This design was run with modified .lib files in place of the original ASAP7 PDK's. Gate delays, capacitances and power were changed (see the excerpt below), so these are not the results of the original ASAP7. The PDK's .lef, .gds and wire RC files are unchanged.

## src/rtl/load_store_unit.sv

```systemverilog
// Memory-stage load/store unit.
// Accepts one load or store from execute, runs a single req/ack memory
// transaction with an optional timeout, and returns extended load data.
// Misaligned, illegal (load and store both set) and timed-out accesses
// are reported on err/err_cause.
module load_store_unit #(
    parameter int unsigned TIMEOUT_CYCLES = 255,
    parameter int unsigned CNT_W          = 8
) (
    input  logic        clk,
    input  logic        rst_n,
    // execute-stage interface
    input  logic        ex_valid,
    output logic        ex_ready,
    input  logic        ex_is_load,
    input  logic        ex_is_store,
    input  logic [2:0]  ex_funct3,
    input  logic [31:0] ex_addr,
    input  logic [31:0] ex_store_data,
    input  logic [4:0]  ex_rd,
    // data-memory interface
    output logic        mem_req,
    output logic        mem_we,
    output logic [31:0] mem_addr,
    output logic [3:0]  mem_wstrb,
    output logic [31:0] mem_wdata,
    input  logic        mem_ack,
    input  logic [31:0] mem_rdata,
    // writeback / status
    output logic        wb_valid,
    output logic [4:0]  wb_rd,
    output logic [31:0] wb_data,
    output logic        done,
    output logic        err,
    output logic [1:0]  err_cause
);

    typedef enum logic [1:0] {
        S_IDLE = 2'd0,
        S_REQ  = 2'd1,
        S_DONE = 2'd2,
        S_ERR  = 2'd3
    } state_t;

    localparam logic [1:0] CAUSE_MISALIGN = 2'b01;
    localparam logic [1:0] CAUSE_TIMEOUT  = 2'b10;
    localparam logic [1:0] CAUSE_ILLEGAL  = 2'b11;

    // A zero timeout disables the abort entirely.
    localparam bit               TO_EN   = (TIMEOUT_CYCLES != 0);
    localparam logic [CNT_W-1:0] TO_LAST = CNT_W'(TIMEOUT_CYCLES - 1);

    state_t             state_q;
    logic [CNT_W-1:0]   cnt_q;
    logic               is_load_q;
    logic [2:0]         funct3_q;
    logic [1:0]         byte_off_q;
    logic [4:0]         rd_q;

    logic               ex_ready_q;
    logic               mem_req_q;
    logic               mem_we_q;
    logic [31:0]        mem_addr_q;
    logic [3:0]         mem_wstrb_q;
    logic [31:0]        mem_wdata_q;
    logic               wb_valid_q;
    logic [4:0]         wb_rd_q;
    logic [31:0]        wb_data_q;
    logic               done_q;
    logic               err_q;
    logic [1:0]         err_cause_q;

    logic               misaligned_d;
    logic [3:0]         wstrb_d;
    logic [31:0]        wdata_d;
    logic [7:0]         load_byte_d;
    logic [15:0]        load_half_d;
    logic [31:0]        load_data_d;

    // Alignment check and store lane steering from the incoming op.
    always_comb begin
        misaligned_d = 1'b0;
        wstrb_d      = 4'b1111;
        wdata_d      = ex_store_data;
        case (ex_funct3[1:0])
            2'b00: begin
                wstrb_d = 4'b0001 << ex_addr[1:0];
                wdata_d = {4{ex_store_data[7:0]}};
            end
            2'b01: begin
                misaligned_d = ex_addr[0];
                wstrb_d      = ex_addr[1] ? 4'b1100 : 4'b0011;
                wdata_d      = {2{ex_store_data[15:0]}};
            end
            2'b10: begin
                misaligned_d = (ex_addr[1:0] != 2'b00);
            end
            default: begin
                misaligned_d = 1'b0;
            end
        endcase
    end

    // Select the addressed byte/half from the returned word and extend it.
    always_comb begin
        case (byte_off_q)
            2'd0:    load_byte_d = mem_rdata[7:0];
            2'd1:    load_byte_d = mem_rdata[15:8];
            2'd2:    load_byte_d = mem_rdata[23:16];
            default: load_byte_d = mem_rdata[31:24];
        endcase
        load_half_d = byte_off_q[1] ? mem_rdata[31:16] : mem_rdata[15:0];
        case (funct3_q)
            3'b000:  load_data_d = {{24{load_byte_d[7]}}, load_byte_d};
            3'b001:  load_data_d = {{16{load_half_d[15]}}, load_half_d};
            3'b100:  load_data_d = {24'd0, load_byte_d};
            3'b101:  load_data_d = {16'd0, load_half_d};
            default: load_data_d = mem_rdata;
        endcase
    end

    // Control FSM; every output is registered and pulses clear by default.
    always_ff @(posedge clk) begin
        if (!rst_n) begin
            state_q     <= S_IDLE;
            cnt_q       <= '0;
            is_load_q   <= 1'b0;
            funct3_q    <= 3'd0;
            byte_off_q  <= 2'd0;
            rd_q        <= 5'd0;
            ex_ready_q  <= 1'b1;
            mem_req_q   <= 1'b0;
            mem_we_q    <= 1'b0;
            mem_addr_q  <= 32'd0;
            mem_wstrb_q <= 4'd0;
            mem_wdata_q <= 32'd0;
            wb_valid_q  <= 1'b0;
            wb_rd_q     <= 5'd0;
            wb_data_q   <= 32'd0;
            done_q      <= 1'b0;
            err_q       <= 1'b0;
            err_cause_q <= 2'd0;
        end else begin
            done_q      <= 1'b0;
            err_q       <= 1'b0;
            err_cause_q <= 2'd0;
            wb_valid_q  <= 1'b0;
            wb_rd_q     <= 5'd0;
            wb_data_q   <= 32'd0;
            case (state_q)
                S_IDLE: begin
                    if (ex_valid && (ex_is_load || ex_is_store)) begin
                        ex_ready_q <= 1'b0;
                        is_load_q  <= ex_is_load;
                        funct3_q   <= ex_funct3;
                        byte_off_q <= ex_addr[1:0];
                        rd_q       <= ex_rd;
                        cnt_q      <= '0;
                        if (ex_is_load && ex_is_store) begin
                            state_q     <= S_ERR;
                            err_q       <= 1'b1;
                            err_cause_q <= CAUSE_ILLEGAL;
                        end else if (misaligned_d) begin
                            state_q     <= S_ERR;
                            err_q       <= 1'b1;
                            err_cause_q <= CAUSE_MISALIGN;
                        end else begin
                            state_q     <= S_REQ;
                            mem_req_q   <= 1'b1;
                            mem_we_q    <= ex_is_store;
                            mem_addr_q  <= {ex_addr[31:2], 2'b00};
                            mem_wstrb_q <= ex_is_store ? wstrb_d : 4'd0;
                            mem_wdata_q <= ex_is_store ? wdata_d : 32'd0;
                        end
                    end
                end
                S_REQ: begin
                    if (mem_ack) begin
                        state_q     <= S_DONE;
                        mem_req_q   <= 1'b0;
                        mem_we_q    <= 1'b0;
                        mem_addr_q  <= 32'd0;
                        mem_wstrb_q <= 4'd0;
                        mem_wdata_q <= 32'd0;
                        done_q      <= 1'b1;
                        if (is_load_q) begin
                            wb_valid_q <= 1'b1;
                            wb_rd_q    <= rd_q;
                            wb_data_q  <= load_data_d;
                        end
                    end else if (TO_EN && (cnt_q == TO_LAST)) begin
                        state_q     <= S_ERR;
                        mem_req_q   <= 1'b0;
                        mem_we_q    <= 1'b0;
                        mem_addr_q  <= 32'd0;
                        mem_wstrb_q <= 4'd0;
                        mem_wdata_q <= 32'd0;
                        err_q       <= 1'b1;
                        err_cause_q <= CAUSE_TIMEOUT;
                    end else begin
                        cnt_q <= cnt_q + 1'b1;
                    end
                end
                S_DONE: begin
                    state_q    <= S_IDLE;
                    ex_ready_q <= 1'b1;
                end
                S_ERR: begin
                    state_q    <= S_IDLE;
                    ex_ready_q <= 1'b1;
                end
                default: begin
                    state_q    <= S_IDLE;
                    ex_ready_q <= 1'b1;
                end
            endcase
        end
    end

    assign ex_ready  = ex_ready_q;
    assign mem_req   = mem_req_q;
    assign mem_we    = mem_we_q;
    assign mem_addr  = mem_addr_q;
    assign mem_wstrb = mem_wstrb_q;
    assign mem_wdata = mem_wdata_q;
    assign wb_valid  = wb_valid_q;
    assign wb_rd     = wb_rd_q;
    assign wb_data   = wb_data_q;
    assign done      = done_q;
    assign err       = err_q;
    assign err_cause = err_cause_q;

endmodule

```

## config.mk

```make
export PLATFORM = asap7
export DESIGN_NAME = load_store_unit
export DESIGN_NICKNAME = d
export VERILOG_FILES = /design/src/rtl/load_store_unit.sv
export SDC_FILE = /design/constraint.sdc
export NUM_CORES = 1
export LEC_CHECK = 0
export CAP_MARGIN = 20
export CORE_MARGIN = 3
export CORE_UTILIZATION = 25
export CORNER = WC
export DETAILED_ROUTE_END_ITERATION = 8
export DONT_BUFFER_PORTS = 1
export PLACE_DENSITY_LB_ADDON = 0.05
export RECOVER_POWER = 50
export SETUP_SLACK_MARGIN = 15.0
export SLEW_MARGIN = 15
export SYNTH_ARGS = -nofsm -noshare
export SYNTH_HDL_FRONTEND = slang
export SYNTH_SLANG_ARGS = --single-unit
export WC_NLDM_LIB_FILES = /design/modified/asap7sc7p5t_AO_RVT_SS_nldm_211120.lib /design/modified/asap7sc7p5t_INVBUF_RVT_SS_nldm_220122.lib /design/modified/asap7sc7p5t_OA_RVT_SS_nldm_211120.lib /design/modified/asap7sc7p5t_SIMPLE_RVT_SS_nldm_211120.lib /design/modified/asap7sc7p5t_SEQ_RVT_SS_nldm_220123.lib
```

## constraint.sdc

```tcl
# times in ps, capacitances in fF
create_clock -name clk -period 890 [get_ports clk]
set_clock_uncertainty 15 [all_clocks]
set_input_delay 178 -clock clk [delete_from_list [all_inputs] [get_ports clk]]
set_output_delay 178 -clock clk [all_outputs]
set_load 10 [all_outputs]
```

## asap7_excerpts/config.mk

```make
# Some lines of asap7/config.mk
# A value set with ?= is a default, which the design's own settings replace.
export DONT_USE_CELLS          = *x1p*_ASAP7* *xp*_ASAP7*
export DONT_USE_CELLS          += SDF* ICG*
export PLACE_DENSITY ?= 0.60
export MIN_ROUTING_LAYER       ?= M2
export MIN_CLK_ROUTING_LAYER   ?= M4
export MAX_ROUTING_LAYER       ?= M7
```

## asap7_excerpts/tech.lef

```lef
# Some lines of asap7/lef/asap7_tech_1x_201209.lef
LAYER M1
  TYPE ROUTING ;
  DIRECTION VERTICAL ;
  PITCH 0.036 ;
  WIDTH 0.018 ;
END M1
LAYER M2
  TYPE ROUTING ;
  DIRECTION HORIZONTAL ;
  WIDTH 0.018 ;
  PITCH 0.045 0.036 ;
END M2
LAYER M3
  TYPE ROUTING ;
  DIRECTION VERTICAL ;
  PITCH 0.036 ;
  WIDTH 0.018 ;
END M3
LAYER M4
  TYPE ROUTING ;
  DIRECTION HORIZONTAL ;
  PITCH 0.048 ;
  WIDTH 0.024 ;
END M4
LAYER M5
  TYPE ROUTING ;
  DIRECTION VERTICAL ;
  PITCH 0.048 ;
  WIDTH 0.024 ;
END M5
LAYER M6
  TYPE ROUTING ;
  DIRECTION HORIZONTAL ;
  PITCH 0.064 ;
  WIDTH 0.032 ;
END M6
LAYER M7
  TYPE ROUTING ;
  DIRECTION VERTICAL ;
  PITCH 0.064 ;
  WIDTH 0.032 ;
  TYPE ROUTING ;
  DIRECTION VERTICAL ;
END M7
# Some lines of asap7/lef/asap7sc7p5t_28_R_1x_220121a.lef
SITE asap7sc7p5t
  CLASS CORE ;
  SIZE 0.054 BY 0.270 ;
END asap7sc7p5t
```

## asap7_excerpts/setRC.tcl

```tcl
# Some lines of asap7/setRC.tcl
# Resistance in kohm and capacitance in fF, per um of wire. Final timing uses extracted values instead.
set_layer_rc -layer M2 -resistance 4.62311E-02 -capacitance 1.84542E-01
set_layer_rc -layer M3 -resistance 3.63251E-02 -capacitance 1.53955E-01
set_layer_rc -layer M4 -resistance 2.03083E-02 -capacitance 1.89434E-01
set_layer_rc -layer M5 -resistance 1.93005E-02 -capacitance 1.71593E-01
set_layer_rc -layer M6 -resistance 1.18619E-02 -capacitance 1.76146E-01
set_layer_rc -layer M7 -resistance 1.25311E-02 -capacitance 1.47030E-01
set_wire_rc -signal -resistance 3.23151E-02 -capacitance 1.73323E-01
set_wire_rc -clock -resistance 5.13971E-02 -capacitance 1.44549E-01
```

## asap7_excerpts/modified/cells.lib

```liberty
/* modified .lib: these are not the original PDK's values */
/* Excerpt of the modified library that the flow read. It holds, for a selection of cell families,
   the type with the most total area after synthesis of run 1. It also covers part of the worst
   setup path after layout of run 1. Some of that path's arcs have their delay table, with only the
   index points near the path's slews and loads. Of an arc's conditions, only those that set its
   delay on the path are kept. The other tables are samples, cut to their first index points. All
   files have the units and conditions of the first. Other cells, attributes and tables are omitted.
   */
/* /design/modified/asap7sc7p5t_AO_RVT_SS_nldm_211120.lib (modified) */
library (asap7sc7p5t_AO_RVT_SS_nldm_211120) {
  delay_model : table_lookup;
  capacitive_load_unit (1,ff);
  leakage_power_unit : "1pW";
  time_unit : "1ps";
  voltage_unit : "1V";
  input_threshold_pct_fall : 50;
  input_threshold_pct_rise : 50;
  nom_voltage : 0.63;
  output_threshold_pct_fall : 50;
  output_threshold_pct_rise : 50;
  slew_lower_threshold_pct_fall : 10;
  slew_lower_threshold_pct_rise : 10;
  slew_upper_threshold_pct_fall : 90;
  slew_upper_threshold_pct_rise : 90;
  lu_table_template (delay_template_7x7_x1) {
    variable_1 : input_net_transition;
    variable_2 : total_output_net_capacitance;
  }
  power_lut_template (power_template_7x7_x1) {
    variable_1 : input_transition_time;
    variable_2 : total_output_net_capacitance;
  }
  cell (AO32x1_ASAP7_75t_R) {
    area : 0.11664;
    leakage_power () {
      value : 2067.43;
    }
    pin (Y) {
      direction : output;
      function : "(A1 * A2 * A3) + (B1 * B2)";
      timing () {
        related_pin : "A1";
        timing_sense : positive_unate;
        timing_type : combinational;
        cell_rise (delay_template_7x7_x1) {
          index_1 ("5, 10");
          index_2 ("0.72, 1.44");
          values ( \
            "36.6395, 43.2985", \
            "38.1808, 44.857" \
          );
        }
      }
      internal_power () {
        related_pin : "B2";
        when : "(!A1 * !A2 * !A3 * B1)";
        rise_power (power_template_7x7_x1) {
          index_1 ("5, 10, 20");
          index_2 ("0.72, 1.44, 2.88");
          values ( \
            "0.0913867, 0.0942065, 0.0969999", \
            "0.089829, 0.0927662, 0.0955826", \
            "0.0877114, 0.0903323, 0.0931631" \
          );
        }
      }
    }
    pin (A1) {
      direction : input;
      capacitance : 0.392262;
    }
    pin (A2) {
      direction : input;
      capacitance : 0.321597;
    }
    pin (A3) {
      direction : input;
      capacitance : 0.362169;
    }
    pin (B1) {
      direction : input;
      capacitance : 0.348929;
    }
    pin (B2) {
      direction : input;
      capacitance : 0.313399;
    }
  }
}
/* /design/modified/asap7sc7p5t_INVBUF_RVT_SS_nldm_220122.lib (modified) */
library (asap7sc7p5t_INVBUF_RVT_SS_nldm_211120) {
  lu_table_template (delay_template_7x7_x1) {
    variable_1 : input_net_transition;
    variable_2 : total_output_net_capacitance;
  }
  power_lut_template (power_template_7x7_x1) {
    variable_1 : input_transition_time;
    variable_2 : total_output_net_capacitance;
  }
  cell (BUFx2_ASAP7_75t_R) {
    area : 0.0729;
    leakage_power () {
      value : 1640.73;
    }
    pin (Y) {
      direction : output;
      function : "A";
      timing () {
        related_pin : "A";
        timing_sense : positive_unate;
        timing_type : combinational;
        cell_rise (delay_template_7x7_x1) {
          index_1 ("5, 10");
          index_2 ("1.44, 2.88, 5.76");
          values ( \
            "38.5632, 46.9336, 62.1973", \
            "41.5606, 49.9684, 65.0751" \
          );
        }
      }
      internal_power () {
        related_pin : "A";
        rise_power (power_template_7x7_x1) {
          index_1 ("5, 10");
          index_2 ("1.44, 2.88");
          values ( \
            "0.253328, 0.264866", \
            "0.249826, 0.260978" \
          );
        }
      }
    }
    pin (A) {
      direction : input;
      capacitance : 0.359615;
    }
  }
  cell (INVx1_ASAP7_75t_R) {
    area : 0.04374;
    leakage_power () {
      value : 523.297;
    }
    pin (Y) {
      direction : output;
      function : "!A";
      timing () {
        related_pin : "A";
        timing_sense : negative_unate;
        timing_type : combinational;
        cell_rise (delay_template_7x7_x1) {
          index_1 ("40, 80, 160");
          index_2 ("1.44, 2.88, 5.76, 11.52, 23.04");
          values ( \
            "27.631, 38.013, 57.0072, 94.7778, 170.34", \
            "37.0815, 51.4217, 72.6547, 110.543, 185.867", \
            "49.2968, 69.334, 99.1074, 141.98, 217.571" \
          );
        }
      }
    }
    pin (A) {
      direction : input;
      capacitance : 0.584554;
    }
  }
}
/* /design/modified/asap7sc7p5t_OA_RVT_SS_nldm_211120.lib (modified) */
library (asap7sc7p5t_OA_RVT_SS_nldm_211120) {
  lu_table_template (delay_template_7x7_x1) {
    variable_1 : input_net_transition;
    variable_2 : total_output_net_capacitance;
  }
  cell (OA211x2_ASAP7_75t_R) {
    area : 0.11664;
    pin (Y) {
      direction : output;
      function : "(A1 * B * C) + (A2 * B * C)";
      timing () {
        related_pin : "B";
        timing_sense : positive_unate;
        timing_type : combinational;
        when : "(A1 * !A2 * C)";
        cell_rise (delay_template_7x7_x1) {
          index_1 ("160, 320");
          index_2 ("1.44, 2.88");
          values ( \
            "89.6692, 98.492", \
            "109.757, 119.443" \
          );
        }
      }
    }
    pin (A1) {
      direction : input;
      capacitance : 0.339388;
    }
    pin (A2) {
      direction : input;
      capacitance : 0.361052;
    }
    pin (B) {
      direction : input;
      capacitance : 0.273706;
    }
    pin (C) {
      direction : input;
      capacitance : 0.281367;
    }
  }
  cell (OA21x2_ASAP7_75t_R) {
    area : 0.10206;
    leakage_power () {
      value : 1871.76;
    }
    pin (Y) {
      direction : output;
      function : "(A1 * B) + (A2 * B)";
      timing () {
        related_pin : "B";
        timing_sense : positive_unate;
        timing_type : combinational;
        when : "(A1 * !A2)";
        cell_rise (delay_template_7x7_x1) {
          index_1 ("10, 20, 40, 80");
          index_2 ("1.44, 2.88, 5.76");
          values ( \
            "42.2287, 49.6883, 62.7571", \
            "45.457, 52.931, 66.0036", \
            "51.8419, 59.3115, 72.3819", \
            "62.4897, 70.177, 83.4884" \
          );
        }
      }
    }
    pin (A1) {
      direction : input;
      capacitance : 0.384754;
    }
    pin (A2) {
      direction : input;
      capacitance : 0.407193;
    }
    pin (B) {
      direction : input;
      capacitance : 0.398706;
    }
  }
}
/* /design/modified/asap7sc7p5t_SIMPLE_RVT_SS_nldm_211120.lib (modified) */
library (asap7sc7p5t_SIMPLE_RVT_SS_nldm_211120) {
  lu_table_template (delay_template_7x7_x1) {
    variable_1 : input_net_transition;
    variable_2 : total_output_net_capacitance;
  }
  cell (AND2x2_ASAP7_75t_R) {
    area : 0.08748;
    leakage_power () {
      value : 1513.17;
    }
    pin (Y) {
      direction : output;
      function : "(A * B)";
    }
    pin (A) {
      direction : input;
      capacitance : 0.407221;
    }
    pin (B) {
      direction : input;
      capacitance : 0.446253;
    }
  }
  cell (AND4x1_ASAP7_75t_R) {
    area : 0.10206;
    pin (Y) {
      direction : output;
      function : "(A * B * C * D)";
      timing () {
        related_pin : "B";
        timing_sense : positive_unate;
        timing_type : combinational;
        cell_rise (delay_template_7x7_x1) {
          index_1 ("40, 80, 160");
          index_2 ("1.44, 2.88");
          values ( \
            "103.224, 123.488", \
            "118.87, 139.643", \
            "142.473, 163.603" \
          );
        }
      }
    }
    pin (A) {
      direction : input;
      capacitance : 0.503286;
    }
    pin (B) {
      direction : input;
      capacitance : 0.464956;
    }
    pin (C) {
      direction : input;
      capacitance : 0.461651;
    }
    pin (D) {
      direction : input;
      capacitance : 0.479098;
    }
  }
  cell (NAND2x1_ASAP7_75t_R) {
    area : 0.08748;
    leakage_power () {
      value : 744.527;
    }
    pin (Y) {
      direction : output;
      function : "(!A) + (!B)";
      timing () {
        related_pin : "B";
        timing_sense : negative_unate;
        timing_type : combinational;
        cell_fall (delay_template_7x7_x1) {
          index_1 ("40, 80, 160");
          index_2 ("5.76, 11.52");
          values ( \
            "66.6035, 104.787", \
            "86.6828, 126.189", \
            "115.728, 166.582" \
          );
        }
      }
    }
    pin (A) {
      direction : input;
      capacitance : 0.684425;
    }
    pin (B) {
      direction : input;
      capacitance : 0.684089;
    }
  }
  cell (NOR2x1_ASAP7_75t_R) {
    area : 0.08748;
    leakage_power () {
      value : 1501.31;
    }
    pin (Y) {
      direction : output;
      function : "(!A * !B)";
      timing () {
        related_pin : "A";
        timing_sense : negative_unate;
        timing_type : combinational;
        cell_rise (delay_template_7x7_x1) {
          index_1 ("5, 10");
          index_2 ("0.72, 1.44, 2.88");
          values ( \
            "14.6419, 19.5245, 29.1832", \
            "16.3556, 21.2745, 30.9728" \
          );
        }
      }
    }
    pin (A) {
      direction : input;
      capacitance : 0.705154;
    }
    pin (B) {
      direction : input;
      capacitance : 0.716741;
    }
  }
  cell (OR3x1_ASAP7_75t_R) {
    area : 0.08748;
    leakage_power () {
      value : 925.34;
    }
    pin (Y) {
      direction : output;
      function : "(A) + (B) + (C)";
      timing () {
        related_pin : "A";
        timing_sense : positive_unate;
        timing_type : combinational;
        cell_rise (delay_template_7x7_x1) {
          index_1 ("5, 10");
          index_2 ("0.72, 1.44");
          values ( \
            "25.7961, 32.3311", \
            "28.1346, 34.7018" \
          );
        }
      }
    }
    pin (A) {
      direction : input;
      capacitance : 0.538195;
    }
    pin (B) {
      direction : input;
      capacitance : 0.500685;
    }
    pin (C) {
      direction : input;
      capacitance : 0.501196;
    }
  }
  cell (TIELOx1_ASAP7_75t_R) {
    area : 0.04374;
    leakage_power () {
      value : 1.75182;
    }
    pin (L) {
      direction : output;
      function : "0";
    }
  }
  cell (XOR2x2_ASAP7_75t_R) {
    area : 0.16038;
    leakage_power () {
      value : 4180.24;
    }
    pin (Y) {
      direction : output;
      function : "(A * !B) + (!A * B)";
      timing () {
        related_pin : "A";
        timing_sense : positive_unate;
        timing_type : combinational;
        when : "!B";
        cell_rise (delay_template_7x7_x1) {
          index_1 ("5, 10");
          index_2 ("1.44, 2.88, 5.76");
          values ( \
            "56.3701, 66.7892, 84.7413", \
            "58.8557, 69.2525, 87.1919" \
          );
        }
      }
    }
    pin (A) {
      direction : input;
      capacitance : 0.83031;
    }
    pin (B) {
      direction : input;
      capacitance : 0.883133;
    }
  }
}
/* /design/modified/asap7sc7p5t_SEQ_RVT_SS_nldm_220123.lib (modified) */
library (asap7sc7p5t_SEQ_RVT_SS_nldm_220123) {
  lu_table_template (delay_template_7x7) {
    variable_1 : input_net_transition;
    variable_2 : total_output_net_capacitance;
  }
  power_lut_template (passive_power_template_7x1) {
    variable_1 : input_transition_time;
  }
  cell (DFFHQNx1_ASAP7_75t_R) {
    area : 0.2916;
    leakage_power () {
      value : 3872.34;
    }
    pin (QN) {
      direction : output;
      function : "IQN";
      timing () {
        related_pin : "CLK";
        timing_sense : non_unate;
        timing_type : rising_edge;
        cell_fall (delay_template_7x7) {
          index_1 ("20, 40");
          index_2 ("2.88, 5.76");
          values ( \
            "93.8452, 112.517", \
            "100.539, 119.214" \
          );
        }
      }
    }
    pin (CLK) {
      direction : input;
      capacitance : 0.460037;
      internal_power () {
        when : "(!D * !QN)";
        fall_power (passive_power_template_7x1) {
          index_1 ("5, 10, 20");
          values ( \
            "0.825883, 0.822034, 0.814537" \
          );
        }
      }
    }
    pin (D) {
      direction : input;
      capacitance : 0.540468;
    }
    ff (IQN,IQNN) {
      clocked_on : "CLK";
      next_state : "!D";
    }
  }
}
```

Results with the modified .lib:
# [Yosys cells after proc, flatten, opt, wreduce, memory -nomap -nowiden]
# Index checks and enable logic that the tools add are counted.
[totals] reg_bits=134 inputBits=110
[classes] n_addsub=1 eq_ne=17 shift=1 n_mux=61 n_reduce_logical=19
[op_table] cell="$mux W32" n=9
[op_table] cell="$pmux W32 S2" n=3
[op_table] cell="$pmux W32 S4" n=1
[op_table] cell="$mux W4" n=7
[op_table] cell="$mux W8" n=3
[op_table] cell="$pmux W8 S3" n=1
[op_table] cell="$mux W2" n=9
[op_table] cell="$mux W1" n=17
[op_table] cell="$mux W16" n=1
[op_table] cell="$pmux W4 S2" n=2
[op_table] cell="$pmux W8 S2" n=1
[op_table] cell="$ne A2 B2 Y1 const B" n=5
[op_table] cell="$pmux W1 S2" n=5
[op_table] cell="$add A8 B1 Y8 const B" n=1
[op_table] cell="$eq A2 B2 Y1 const B" n=4
[op_table] cell="$eq A8 B8 Y1 const B" n=1
[op_table] cell="$reduce_and A2 Y1" n=4
[op_table] cell="$reduce_and A4 Y1" n=2
[op_table] cell="$eq A2 B1 Y1 const B" n=3
[op_table] cell="$eq A3 B3 Y1 const B" n=2
[op_table] cell="$logic_not A2 Y1" n=3
[op_table] cell="$pmux W2 S3" n=1
[op_table] cell="$reduce_bool A2 Y1" n=3
[op_table] cell="$reduce_and A5 Y1" n=1
[op_table] cell="other kinds (9)" n=10

# [Depth between registers and ports, before layout]
# Gate-level depths: netlist of run 1.
[logic_depth] word_depth=7 depth_mapped=10

# [Worst setup path before layout of run 1]
# No wires, ideal clock.
[synth_path] kind="input-to-reg" from="input port ex_funct3[1]" to="register mem_wdata_q[25], in the netlist mem_wdata[25]" t_arrival_ps=663.7 slack_ps=183.6 stages=9 path_cell_list="BUFx3 > INVx1 > AND3x1 > OA31x2 > OA21x2 > BUFx3 > BUFx3 > AO32x1 > BUFx6f"
[synth_between] elab_chain_len=7 word_cells_on_any_way=12 classes_between="3 x eq/ne; 7 x mux; 2 x reduce/logical"
[synth_lines] element="start: declaration" line="17" rtl="input logic [2:0] ex_funct3,"
[synth_lines] element="$eq A2 B1 Y1 or $logic_not A2 Y1 (tied branches)" line="85" rtl="case (ex_funct3[1:0])"
[synth_lines] element="$pmux W32 S2" line="85"
[synth_lines] element="$mux W32" line="173" rtl="mem_wdata_q <= ex_is_store ? wdata_d : 32'd0;"
[synth_lines] element="$mux W32" line="163" rtl="end else if (misaligned_d) begin"
[synth_lines] element="$mux W32" line="159" rtl="if (ex_is_load && ex_is_store) begin"
[synth_lines] element="$mux W32" line="152" rtl="if (ex_valid && (ex_is_load || ex_is_store)) begin"
[synth_lines] element="$pmux W32 S2" line="150" rtl="case (state_q)"
[synth_lines] element="end signal: assignment" line="173"
[synth_lines] element="end: declaration" line="65" rtl="logic [31:0] mem_wdata_q;"
# Parallel ways exist; a longest one is shown, timed or not. The select of a mux whose other input is x is not followed.
# A chain may end at the register's enable or synchronous reset.

# [Final worst setup path of run 1]
[layout_path] from="register state_q[0]" to="register wb_data_q[6], in the netlist wb_data[6]"
[layout_between] elab_chain_len=2
[layout_lines] element="start: declaration" line="53" rtl="state_t state_q;"
[layout_lines] element="start signal: assignment" line="125" rtl="state_q <= S_IDLE;"
[layout_lines] element="start signal: assignment" line="160" rtl="state_q <= S_ERR;"
[layout_lines] element="start signal: assignment" line="164" rtl="state_q <= S_ERR;"
[layout_lines] element="$eq A2 B1 Y1" line="150"
[layout_lines] element="$reduce_and A4 Y1 (no source line)"
[layout_lines] element="end signal: assignment" line="189" rtl="wb_data_q <= load_data_d;"
[layout_lines] element="end: declaration" line="68" rtl="logic [31:0] wb_data_q;"
# No other way between the ends.

# [Cells and area after synthesis of run 1, for the excerpt's cell types]
[synth_cell_usage] lib_cell="DFFHQNx1" n=132 area_um2=38.491
[synth_cell_usage] lib_cell="BUFx2" n=114 area_um2=8.311
[synth_cell_usage] lib_cell="AO32x1" n=64 area_um2=7.465
[synth_cell_usage] lib_cell="INVx1" n=124 area_um2=5.424
[synth_cell_usage] lib_cell="OA21x2" n=51 area_um2=5.205
[synth_cell_usage] lib_cell="AND2x2" n=53 area_um2=4.636
[synth_cell_usage] lib_cell="OA211x2" n=20 area_um2=2.333
[synth_cell_usage] lib_cell="NAND2x1" n=18 area_um2=1.575
[synth_cell_usage] lib_cell="OR3x1" n=11 area_um2=0.962
[synth_cell_usage] lib_cell="NOR2x1" n=10 area_um2=0.875
[synth_cell_usage] lib_cell="AND4x1" n=6 area_um2=0.612
[synth_cell_usage] lib_cell="XOR2x2" n=3 area_um2=0.481
[synth_cell_usage] lib_cell="TIELOx1" n=1 area_um2=0.044
[synth_cell_usage] lib_cell="other types (20)" n=171 area_um2=19.071
[synth_cell_usage] lib_cell="total" n=778 area_um2=95.484

# [Worst setup path after layout of run 1, arc by arc]
# Extracted parasitics: loads include the wires, and delays are computed at the effective capacitance, not at the whole load.
[layout_path_start] kind="reg-to-reg" launch_clk_at_ps=191.5
[layout_arcs] lib_cell="DFFHQNx1" pins="CLK to QN" edges="rise to fall" wire_delay_in_ps=0.0 input_slew_ps=39.8 load_cap_fF=4.54 arc_delay_ps=111.0 out_arrival_ps=302.5
[layout_arcs] lib_cell="INVx1" pins="A to Y" edges="fall to rise" wire_delay_in_ps=0.4 input_slew_ps=72.4 load_cap_fF=1.93 arc_delay_ps=39.9 out_arrival_ps=342.7
[layout_arcs] lib_cell="AND4x1" pins="B to Y" edges="rise to rise" wire_delay_in_ps=0.1 input_slew_ps=48.8 load_cap_fF=1.54 arc_delay_ps=108.0 out_arrival_ps=450.9
[layout_arcs] lib_cell="NAND2x1" pins="B to Y" edges="rise to fall" wire_delay_in_ps=0.1 input_slew_ps=66.4 load_cap_fF=5.78 arc_delay_ps=79.4 out_arrival_ps=530.4
[layout_arcs] lib_cell="INVx1" pins="A to Y" edges="fall to rise" wire_delay_in_ps=0.7 input_slew_ps=104.4 load_cap_fF=18.52 arc_delay_ps=162.3 out_arrival_ps=693.4
[layout_arcs] lib_cell="OA211x2" pins="B to Y" edges="rise to rise" wire_delay_in_ps=4.1 input_slew_ps=296.6 load_cap_fF=0.78 arc_delay_ps=102.4 out_arrival_ps=800.0
[layout_arcs] lib_cell="OA21x2" pins="B to Y" edges="rise to rise" wire_delay_in_ps=0.1 input_slew_ps=33.7 load_cap_fF=0.62 arc_delay_ps=45.6 out_arrival_ps=845.7
[layout_path_end] t_arrival_ps=845.7 required_ps=1039.0 slack_ps=193.3

Results with the modified .lib:
==> metrics.md, run 1 <==
| Metric | Value |
|---|---|
| Status | finished, final reports clean |
| Clock Pin Slew Worst Setup and Hold Paths | slightly below 40 ps |
| Tmin final | ~700 ps |
| Hold Slack | around 20 ps |
| Overflow after GRT | 0 |
| Leak | between 1000 and 1500 nW |
| Reg area | 38.5 sq um |
| DR DRC count | 0 |
| Nets | roughly 820 |
| Dominant cell by count in the synthesized netlist | DFFHQNx1 |
| Largest area contributor in the netlist | DFFHQNx1 |
| GP Congestion | 0.535 |
| Synth-to-layout area growth | 0.810% |
| CTS tree | built |
| Largest net degree at the start of global routing | 77 |
| Drt wl/cell | 3.47 um |
| Worst Hold Class | in -> reg |
| Dominant synthesized flop cell | DFFHQNx1 |
| Setup_tns | 0 ps |
| Post-route cell area | 96.3 sq um |
| Dpl cells | 759 |
| Diode count | 0 |
| Slew Limit Fails | 0 |
| Detail Route Antenna Nets | 0 |
| Die height | 25.5 um |
| Cell Area, Synth | 95.5 sq um |
| Final setup fails | 0 |
| Max-Cap Viols | 0 |
| Crit start category | flip-flop |
| Area of the multi-input gates | about 36 sq um |
| Root Buffer | BUFx4 |
| Share of cells above drive strength 1 | 35.4% |
| Final period util | 78.3% |
| IO Pins | 223 |
| Final hold viol count | 0 |
| Max clock buf depth | 2 |
| Fill cell count | 1664 |
| Fmax | 1440 MHz |
| Post-Synthesis Cells | 778 |
| Worst-margin pin slew | 297 ps |
| RSZ-0062 raised after global routing | no |
| Initial Util | 25.6% |
| Vias in the first global route | 5736 |
| Top-area cell type share of the netlist area | 40.3% |
| Initial DRC Count | 196 |
| Post-Layout Cell Count | 866 |
| Post-synth top cells | DFFHQNx1 (132), INVx1 (124), BUFx2 (114) |
| Core box area | 374 sq um |
| Crit path arrival time | approximately 850 ps |
| FP Rows | 71 |
| Flop2flop setup slack | between 150 and 200 ps |
| Post-CTS setup buffer count | 0 |
| DIE WIDTH | ~26 um |
| Critical Path Sink Type | flip-flop |
| H-tree levels | 4 |
| #FFs+latches synth | 132 |
| Via/cell ratio | 7.11 |
| Async set or reset register ratio after synthesis | 0% |
| Number of detailed-route iterations in the first pass | 4 |
| Cell variety after synth | 33 |
| Crit path kind | reg -> reg |
| Total CTS buffers | 17 |
| Placed cell area | 85.4 sq um |
| Sink Count | 132 |
| Detailed-route via count | ~6.2k |
| PortBufs | 0 |
| DIE AREA | approximately 650 sq um |
| Ys Warns | 1 |
| Pwr dens | roughly 5800 nW/um^2 |
| Sequential area share after synthesis | 40.3% |
| First-pass GRT wire length | 3.97 mm |
| Required @ worst endpoint | 1039 ps |
| Clock latency on the worst-skew pair | 191 ps |
| Dpl hpwl | around 2.3 mm |
| Core Util, Final | 25.8% |
| Max_slew headroom | under 10% |
| Overall routing resource usage | under 10% |
| Worst vdd ir | between 1.5 and 2 mV |
| Area contributors post-synth | DFFHQNx1 (40%), BUFx2 (8.7%), AO32x1 (7.8%), INVx1 (5.7%), OA21x2 (5.5%) |
| Synthesized area per cell | 0.123 sq um |
| Max FO, Critical Path | 33 |
| Total Routed Length | approximately 3 mm |
[layout by cell type (no fill, tap or decap), types with 6 or more instances in the layout]
cell type,synthesis,final
OR2x2,8,8
NAND2x1,18,19
AO21x1,53,53
BUFx10,0,16
OR4x1,7,7
OA211x2,20,20
BUFx2,114,75
OA21x2,51,51
AND2x2,53,55
INVx1,124,125
AO32x1,64,64
OR3x1,11,11
NOR2x1,10,10
AND3x1,9,9
AND4x1,6,6
DFFHQNx1,132,132
AO22x1,18,18
[logic make-up (layout without fill, tap and decap cells)]
family                 count (synthesis)  in the layout  share of synthesized area (%)
AO/OA/AOI/OAI                        221            221                           25.2
XOR/XNOR                               4              4                          0.672
buffers and inverters                292            237                           21.5
flip-flops                           132            132                           40.3
other                                  1              2                         0.0458
AND/OR/NAND/NOR                      128            128                           12.3
[area by class of cell]
cell class,count,share of cell area (%)
flip-flops and latches,132,40.0
multi-input cells,353,37.7
repair buffers,80,6.44
inverters,125,5.68
clock buffers,24,5.04
well taps,142,4.30
clock inverters,8,0.772
tie cells,2,0.0909
[worst paths after layout]
path	startpoint	to	cells after the start
max	state_q[0]	wb_data[6]	6
max reg2reg	state_q[0]	wb_data[6]	6
min	ex_is_store	mem_wdata[12]	2
min reg2reg	rd_q[0]	wb_rd[0]	1
[worst max-delay path, stage by stage, from the launching register on]
cell and delay [ps]:
DFFHQNx1 111, INVx1 40, AND4x1 108, NAND2x1 79
INVx1 162, OA211x2 102, OA21x2 46
[power breakdown]
part / internal, mW / switching [mW]
logic: 0.0270 / 0.0320
clock network: 0.167 / 0.0588
registers: 0.265 / 0.00311
[flip-flops by register name, indices dropped and copies added (netlist names)]
register,cells
rd_q,5
mem_wdata,32
cnt_q,8
byte_off_q,2
funct3_q,3
is_load_q,1
state_q,2
mem_wstrb,4
err_cause,2
ex_ready,1
err,1
wb_data,32
wb_valid,1
mem_we,1
done,1
mem_addr,30
wb_rd,5
mem_req,1
[routing by layer]
layer	share of wire (%)	up-vias	routed length (um)	global-route usage (%)
M3	39	426	1160	8.65
M1	-	2365	-	-
M5	11	0	336	3.61
M2	32	3205	956	8.73
M4	18	159	544	5.67
M6	0	0	0	0
M7	0	-	0	0
[per-stage QoR]
step	setup WS, ps	power (mW)
final	193	0.554
after global routing	147	0.567
after CTS	234	0.556
after detailed placement	197	0.331
after global placement	201	0.331
after floorplan	184	0.341
[timing repair]
action                                 4_1_cts  5_1_grt
endpoints found under the hold margin       87       40
setup endpoints to repair                    0        0
hold buffers                                51       24
(Power assumes the default switching activity.)
==> run 2, diff against run 1 <==
Clock period 890 ps to 680 ps, I/O delays scaled along.
Results with the modified .lib:
==> metrics.md, run 2 (same netlist as run 1, synthesis figures left out) <==
| Metric | Value |
|---|---|
| FP Rows | 71 (unchanged) |
| Nets | 927 (+13%) |
| Final Power | 0.751 mW (+36%) |
| Slew Limit Fails | 0 (unchanged) |
| Diode count | 0 (unchanged) |
| GP Congestion | 0.535 (unchanged) |
| Dpl hpwl | 2.31 mm (+2.1%) |
| Crit-path cells | OR3x1, OR4x1, AO21x1, OA21x2, BUFx12f, AO32x1, BUFx2 |
| Slack of the critical path | 39.8 ps (-154 ps) |
| Critical Path Sink Type | flip-flop |
| Crit start category | flip-flop |
| Final setup fails | 0 (unchanged) |
| Die height | 25.5 um (unchanged) |
| Detailed-route via count | 6837 (+11%) |
| Synth-to-layout area growth | 9.80% |
| Total CTS buffers | 17 (unchanged) |
| RSZ-0062 raised after global routing | yes |
| Crit path kind | reg -> reg |
| Max FO, Critical Path | 25 (-24%) |
| Tmin final | 640 ps (-56.5 ps) |
| Worst Hold Class | in -> reg |
| Vias in the first global route | 6272 (+9.3%) |
| Fmax | 1560 MHz (+8.8%) |
| Post-CTS setup buffer count | 0 (unchanged) |
| Share of cells above drive strength 1 | 43.9% (+8.5 points) |
| PortBufs | 0 (unchanged) |
| First-pass GRT wire length | 4.30 mm (+8.2%) |
| Max_slew headroom | 35.7% (+29 points) |
| Clock Pin Slew Worst Setup and Hold Paths | 38 ps (-2 ps) |
| Sink Count | 132 (unchanged) |
| Commonest cells after routing, fill and taps aside | BUFx2 (174), DFFHQNx1 (132), INVx1 (124) |
| Final hold viol count | 0 (unchanged) |
| Max clock buf depth | 2 (unchanged) |
| Area of the multi-input gates | 36.5 sq um (+0.48%) |
| Leak | 1250 nW (+11%) |
| Reg area | 38.5 sq um (unchanged) |
| Slowest library cell on the worst path | DFFHQNx1 |
| CTS tree | built |
| Root Buffer | BUFx4 |
| Drt wl/cell | 3.30 um (-4.9%) |
| Slowest stage delay, CP | 103 ps (-59 ps) |
| Core box area | 374 sq um (unchanged) |
| Core Util, Final | 28.1% (+2.3 points) |
| Largest net degree at the start of global routing | 94 (+22%) |
| Clock latency on the worst-skew pair | 191 ps (about the same) |
| Detail Route Antenna Nets | 0 (unchanged) |
| Number of detailed-route iterations in the first pass | 4 (unchanged) |
| Via/cell ratio | 7.03 (-1.0%) |
| Worst-margin pin slew | 206 ps (-91.3 ps) |
| Overall routing resource usage | 5.71% (+0.42 points) |
| Required @ worst endpoint | 848 ps (-191 ps) |
| Overflow after GRT | 0 (unchanged) |
| Max-Cap Viols | 0 (unchanged) |
| Initial Util | 25.6% (unchanged) |
| Final period util | 94.1% (+16 points) |
| Commonest non-fill, non-tap cell in the layout | BUFx2 |
| CP bufs+invs | 2 (unchanged) |
| H-tree levels | 4 (unchanged) |
| Crit path arrival time | 809 ps (-37 ps) |
| Setup WS pre-CTS | 30.1 ps (-167 ps) |
| DIE AREA | 652 sq um (unchanged) |
| Initial DRC Count | 194 (-1.0%) |
| Status | finished, final reports clean |
| Fill cell count | 1652 (-0.72%) |
| Crit-path leading delay family | compound AO/OA/AOI/OAI gates |
| Setup_tns | 0 ps (unchanged) |
| IO Pins | 223 (unchanged) |
| Worst vdd ir | 1.85 mV (+23%) |
| Total Routed Length | 3.20 mm (+6.8%) |
| DIE WIDTH | 25.5 um (unchanged) |
| Pwr dens | 7160 nW/um^2 (+24%) |
| DR DRC count | 0 (unchanged) |
run 2: cell count changes in the layout (fill, tap and decap cells not counted), moves of 2 or more:
cell | before | now
INVx3 | 0 | 6
INVx4 | 5 | 1
AND2x4 | 1 | 3
BUFx2 | 75 | 174
INVx5 | 3 | 0
AND2x2 | 55 | 53
BUFx10 | 16 | 20
BUFx6f | 5 | 10
run 2: worst reg2reg max path, delay by kind of cell, from the launching register on:
| family | cells | stage delay [ps] |
|---|---|---|
| DFF | 1 | 103 |
| buffers and inverters | 2 | 133 |
| and+or+nand+nor | 2 | 186 |
| AOI/OAI and AO/OA | 3 | 195 |
run 2: worst paths after layout:
| kind | start | end | slack [ps] | cells after the start |
|---|---|---|---|---|
| setup / recovery | cnt_q[1] | mem_addr[11] | 40 | 7 |
| hold / removal | ex_store_data[28] | mem_wdata[28] | 22 | 3 |
| setup reg to reg | cnt_q[1] | mem_addr[11] | 40 | 7 |
| hold reg to reg | rd_q[4] | wb_rd[4] | 56 | 1 |
run 2: final cells by class:
| cell class | instances | share of cell area (%) |
|---|---|---|
| Tap cell | 142 | 3.95 |
| Tie cell | 2 | 0.0834 |
| Clock inverter | 6 | 0.431 |
| Multi-Input combinational cell | 353 | 34.8 |
| Sequential cell | 132 | 36.7 |
| Timing Repair Buffer | 186 | 13.9 |
| Inverter | 125 | 5.24 |
| Clock buffer | 26 | 4.91 |
run 2: power by group:
group | internal (mW) | total [mW] | switching (mW)
sequential | 0.347 | 0.351 | 0.00362
combinational | 0.0507 | 0.0977 | 0.0462
clock | 0.230 | 0.303 | 0.0725
total | 0.627 | 0.751 | 0.122
run 2: through the flow:
step           hold WS [ps]  std cells  cell area, sq um
2_1_floorplan          61.8        779              95.5
3_3_place_gp           63.1        765              86.3
3_5_place_dp           63.1        765              86.3
4_1_cts               0.279        941               102
5_1_grt             -0.0486        972               105
6_report               22.4        972               105
run 2: what timing repair did:
action,in CTS,in global routing
endpoints found under the setup margin,0,11
endpoints found under the hold margin,126,26
hold buffers,144,31
run 2: routing by layer:
layer | global-route usage, % | routed length [um]
M7 | 0 | 0
M6 | 0 | 0
M5 | 3.67 | 323
M4 | 5.03 | 504
M3 | 9.48 | 1280
M2 | 10.4 | 1100
==> run 3, diff against run 2 <==
Settings changed: ABC_AREA set to 1.
Results with the modified .lib:
==> metrics.md, run 3 <==
| Metric | Value |
|---|---|
| Status | finished, final reports clean |
| CP bufs+invs | 2 (unchanged) |
| Final hold viol count | 0 (unchanged) |
| Clock Pin Slew Worst Setup and Hold Paths | 31 ps (-6 ps) |
| Post-CTS Resized | 0 |
| Crit path arrival time | 737 ps (-71 ps) |
| Final period util | 89.5% (-4.6 points) |
| Routed length on M2 | 1.46 mm (+33%) |
| M3 WL | 1.54 mm (+21%) |
| Async set or reset register ratio after synthesis | 0% (unchanged) |
| Crit start category | flip-flop |
| Worst vdd ir | 3.42 mV (+85%) |
| Critical Path Sink Type | flip-flop |
| Total Routed Length | 3.78 mm (+18%) |
| Max clock buf depth | 2 (unchanged) |
| First-pass GRT wire length | 5.29 mm (+23%) |
| Sequential area share after synthesis | 31.7% (-8.6 points) |
| Largest net degree at the start of global routing | 38 (-60%) |
| Post-Synthesis Cells | 1033 (+33%) |
| Overflow after GRT | 0 (unchanged) |
| Detailed-route via count | 7985 (+17%) |
| Slowest stage delay, CP | 123 ps (+20 ps) |
| Core Util, Final | 28.2% (+0.19 points) |
| Core box area | 475 sq um (+27%) |
| Crit-path leading delay family | simple AND/OR/NAND/NOR gates |
| Pwr dens | 7330 nW/um^2 (+2.3%) |
| Dpl hpwl | 2.92 mm (+27%) |
| Worst-margin pin slew | 270 ps (+64.2 ps) |
| Commonest non-fill, non-tap cell in the layout | INVx1 |
| IO Pins | 223 (unchanged) |
| Final setup fails | 0 (unchanged) |
| Max FO, Critical Path | 25 (unchanged) |
| GP Congestion | 0.535 (+0.11%) |
| Cell Area, Synth | 121 sq um (+27%) |
| Diode count | 0 (unchanged) |
| Dominant synthesized flop cell | DFFHQNx1 |
| Top-area cell type share of the netlist area | 31.7% (-8.6 points) |
| Detail Route Antenna Nets | 0 (unchanged) |
| Required @ worst endpoint | 809 ps (-40 ps) |
| Post-route cell area | 134 sq um (+28%) |
| Die height | 28.0 um (+9.7%) |
| Leak | 1570 nW (+26%) |
| Cell variety after synth | 27 (-18%) |
| Synthesized area per cell | 0.117 sq um (-4.3%) |
| CTS tree | built |
| Crit path kind | reg -> reg |
| Post-synth top cells | INVx1 (259), AOI21x1 (198), DFFHQNx1 (132) |
| Tmin final | 609 ps (-31.4 ps) |
| Root Buffer | BUFx8 |
| Slew Limit Fails | 0 (unchanged) |
| Clock latency on the worst-skew pair | 175 ps (-16 ps) |
| Commonest cells after routing, fill and taps aside | INVx1 (259), AOI21x1 (198), DFFHQNx1 (132) |
| Setup WS pre-CTS | 32.8 ps (+2.64 ps) |
| Area contributors post-synth | DFFHQNx1 (32%), AOI21x1 (19%), INVx1 (9.3%), NAND3x1 (9.0%), NOR2x1 (6.1%) |
| Total CTS buffers | 17 (unchanged) |
| Nets | 1184 (+28%) |
| Initial Util | 25.6% (about the same) |
| DIE WIDTH | 28.0 um (+9.7%) |
| DIE AREA | 786 sq um (+20%) |
| Synth-to-layout area growth | 10.5% |
| Sink Count | 132 (unchanged) |
| Dpl cells | 1141 (+49%) |
| Ys Warns | 1 (unchanged) |
| Dominant cell by count in the synthesized netlist | INVx1 |
| Hold Slack | 12.8 ps (-9.53 ps) |
| RSZ-0062 raised after global routing | no |
| Worst Hold Class | in -> reg |
| Placed cell area | 122 sq um (+41%) |
| Routed wl M4 | 463 um (-8.1%) |
| Drt wl/cell | 3.03 um (-8.1%) |
| Largest area contributor in the netlist | DFFHQNx1 |
| Overall routing resource usage | 5.75% (+0.046 points) |
| Number of detailed-route iterations in the first pass | 4 (unchanged) |
| Share of cells above drive strength 1 | 19.3% (-25 points) |
| Slowest library cell on the worst path | BUFx6f |
| #FFs+latches synth | 132 (unchanged) |
| Post-Layout Cell Count | 1247 (+28%) |
| Fmax | 1640 MHz (+5.2%) |
| Vias in the first global route | 7546 (+20%) |
| Slack of the critical path | 71.3 ps (+31.4 ps) |
| PortBufs | 0 (unchanged) |
| DR DRC count | 0 (unchanged) |
| H-tree levels | 4 (unchanged) |
| Final Power | 0.983 mW (+31%) |
| Initial DRC Count | 147 (-24%) |
| Setup_tns | 0 ps (unchanged) |
| Max-Cap Viols | 0 (unchanged) |
| Max_slew headroom | 15.6% (-20 points) |
| Crit-path cells | NAND2x1, INVx1, AND2x2, NOR2x1, BUFx6f, NAND3x1, AOI21x1 |
| Via/cell ratio | 6.40 (-9.0%) |
| FP Rows | 80 (+13%) |
run 3: changes by cell type after synthesis, sizes merged, moves of 23 or more:
| cell | delta |
|---|---|
| AO21 | -31 |
| NAND3 | +68 |
| NOR2 | +76 |
| AND2 | -23 |
| AO32 | -64 |
| NAND2 | +35 |
| AOI21 | +195 |
| INV | +136 |
| BUF | -82 |
run 3: worst paths after layout:
path	start	to	slack, ps	cells after the start
worst max-delay path	state_q[0]	mem_wdata[4]	71	7
worst min-delay path	ex_store_data[4]	mem_wdata[28]	13	4
worst max register to register	state_q[0]	mem_wdata[4]	71	7
worst min register to register	rd_q[4]	wb_rd[4]	59	1
run 3: worst min-delay path, cell delays in order:
cell and delay (ps):
AOI22x1 12, AOI21x1 16, NAND3x1 39, AOI21x1 21
run 3: timing repair:
action	in CTS	in global routing
setup buffers	0	0
hold buffers	68	6
hold endpoints to repair	56	6
run 3: cell families (layout without fill, tap and decap cells):
group,Yosys count,after routing,share of synthesized area (%)
buffers and inverters,346,399,16.7
flip-flops,132,132,31.7
other,1,2,0.0361
AND/OR/NAND/NOR,253,253,22.9
XOR/XNOR,1,1,0.132
AO/OA/AOI/OAI,300,300,28.6
run 3: power by group:
part	leakage, nW	switching, mW	internal [mW]
clock network	127	0.0859	0.288
registers	420	0.00964	0.369
logic	1030	0.135	0.0930
total	1570	0.230	0.751
run 3: cell type report:
type / instances / area [sq um]
Fill cell: 2289 / 341
Multi-Input combinational cell: 554 / 62.5
Sequential cell: 132 / 38.5
Inverter: 261 / 11.5
Timing Repair Buffer: 106 / 9.84
Clock buffer: 21 / 6.12
Tap cell: 160 / 4.67
Clock inverter: 11 / 0.904
Tie cell: 2 / 0.0875
run 3: layer usage:
metal	up-vias	part of all wire, %	GRT usage [%]
M2	4192	39	11.5
M4	161	12	4.41
M1	3256	-	-
M3	374	41	9.69
M5	2	8.3	3.08
M7	-	0	0
M6	0	0	0
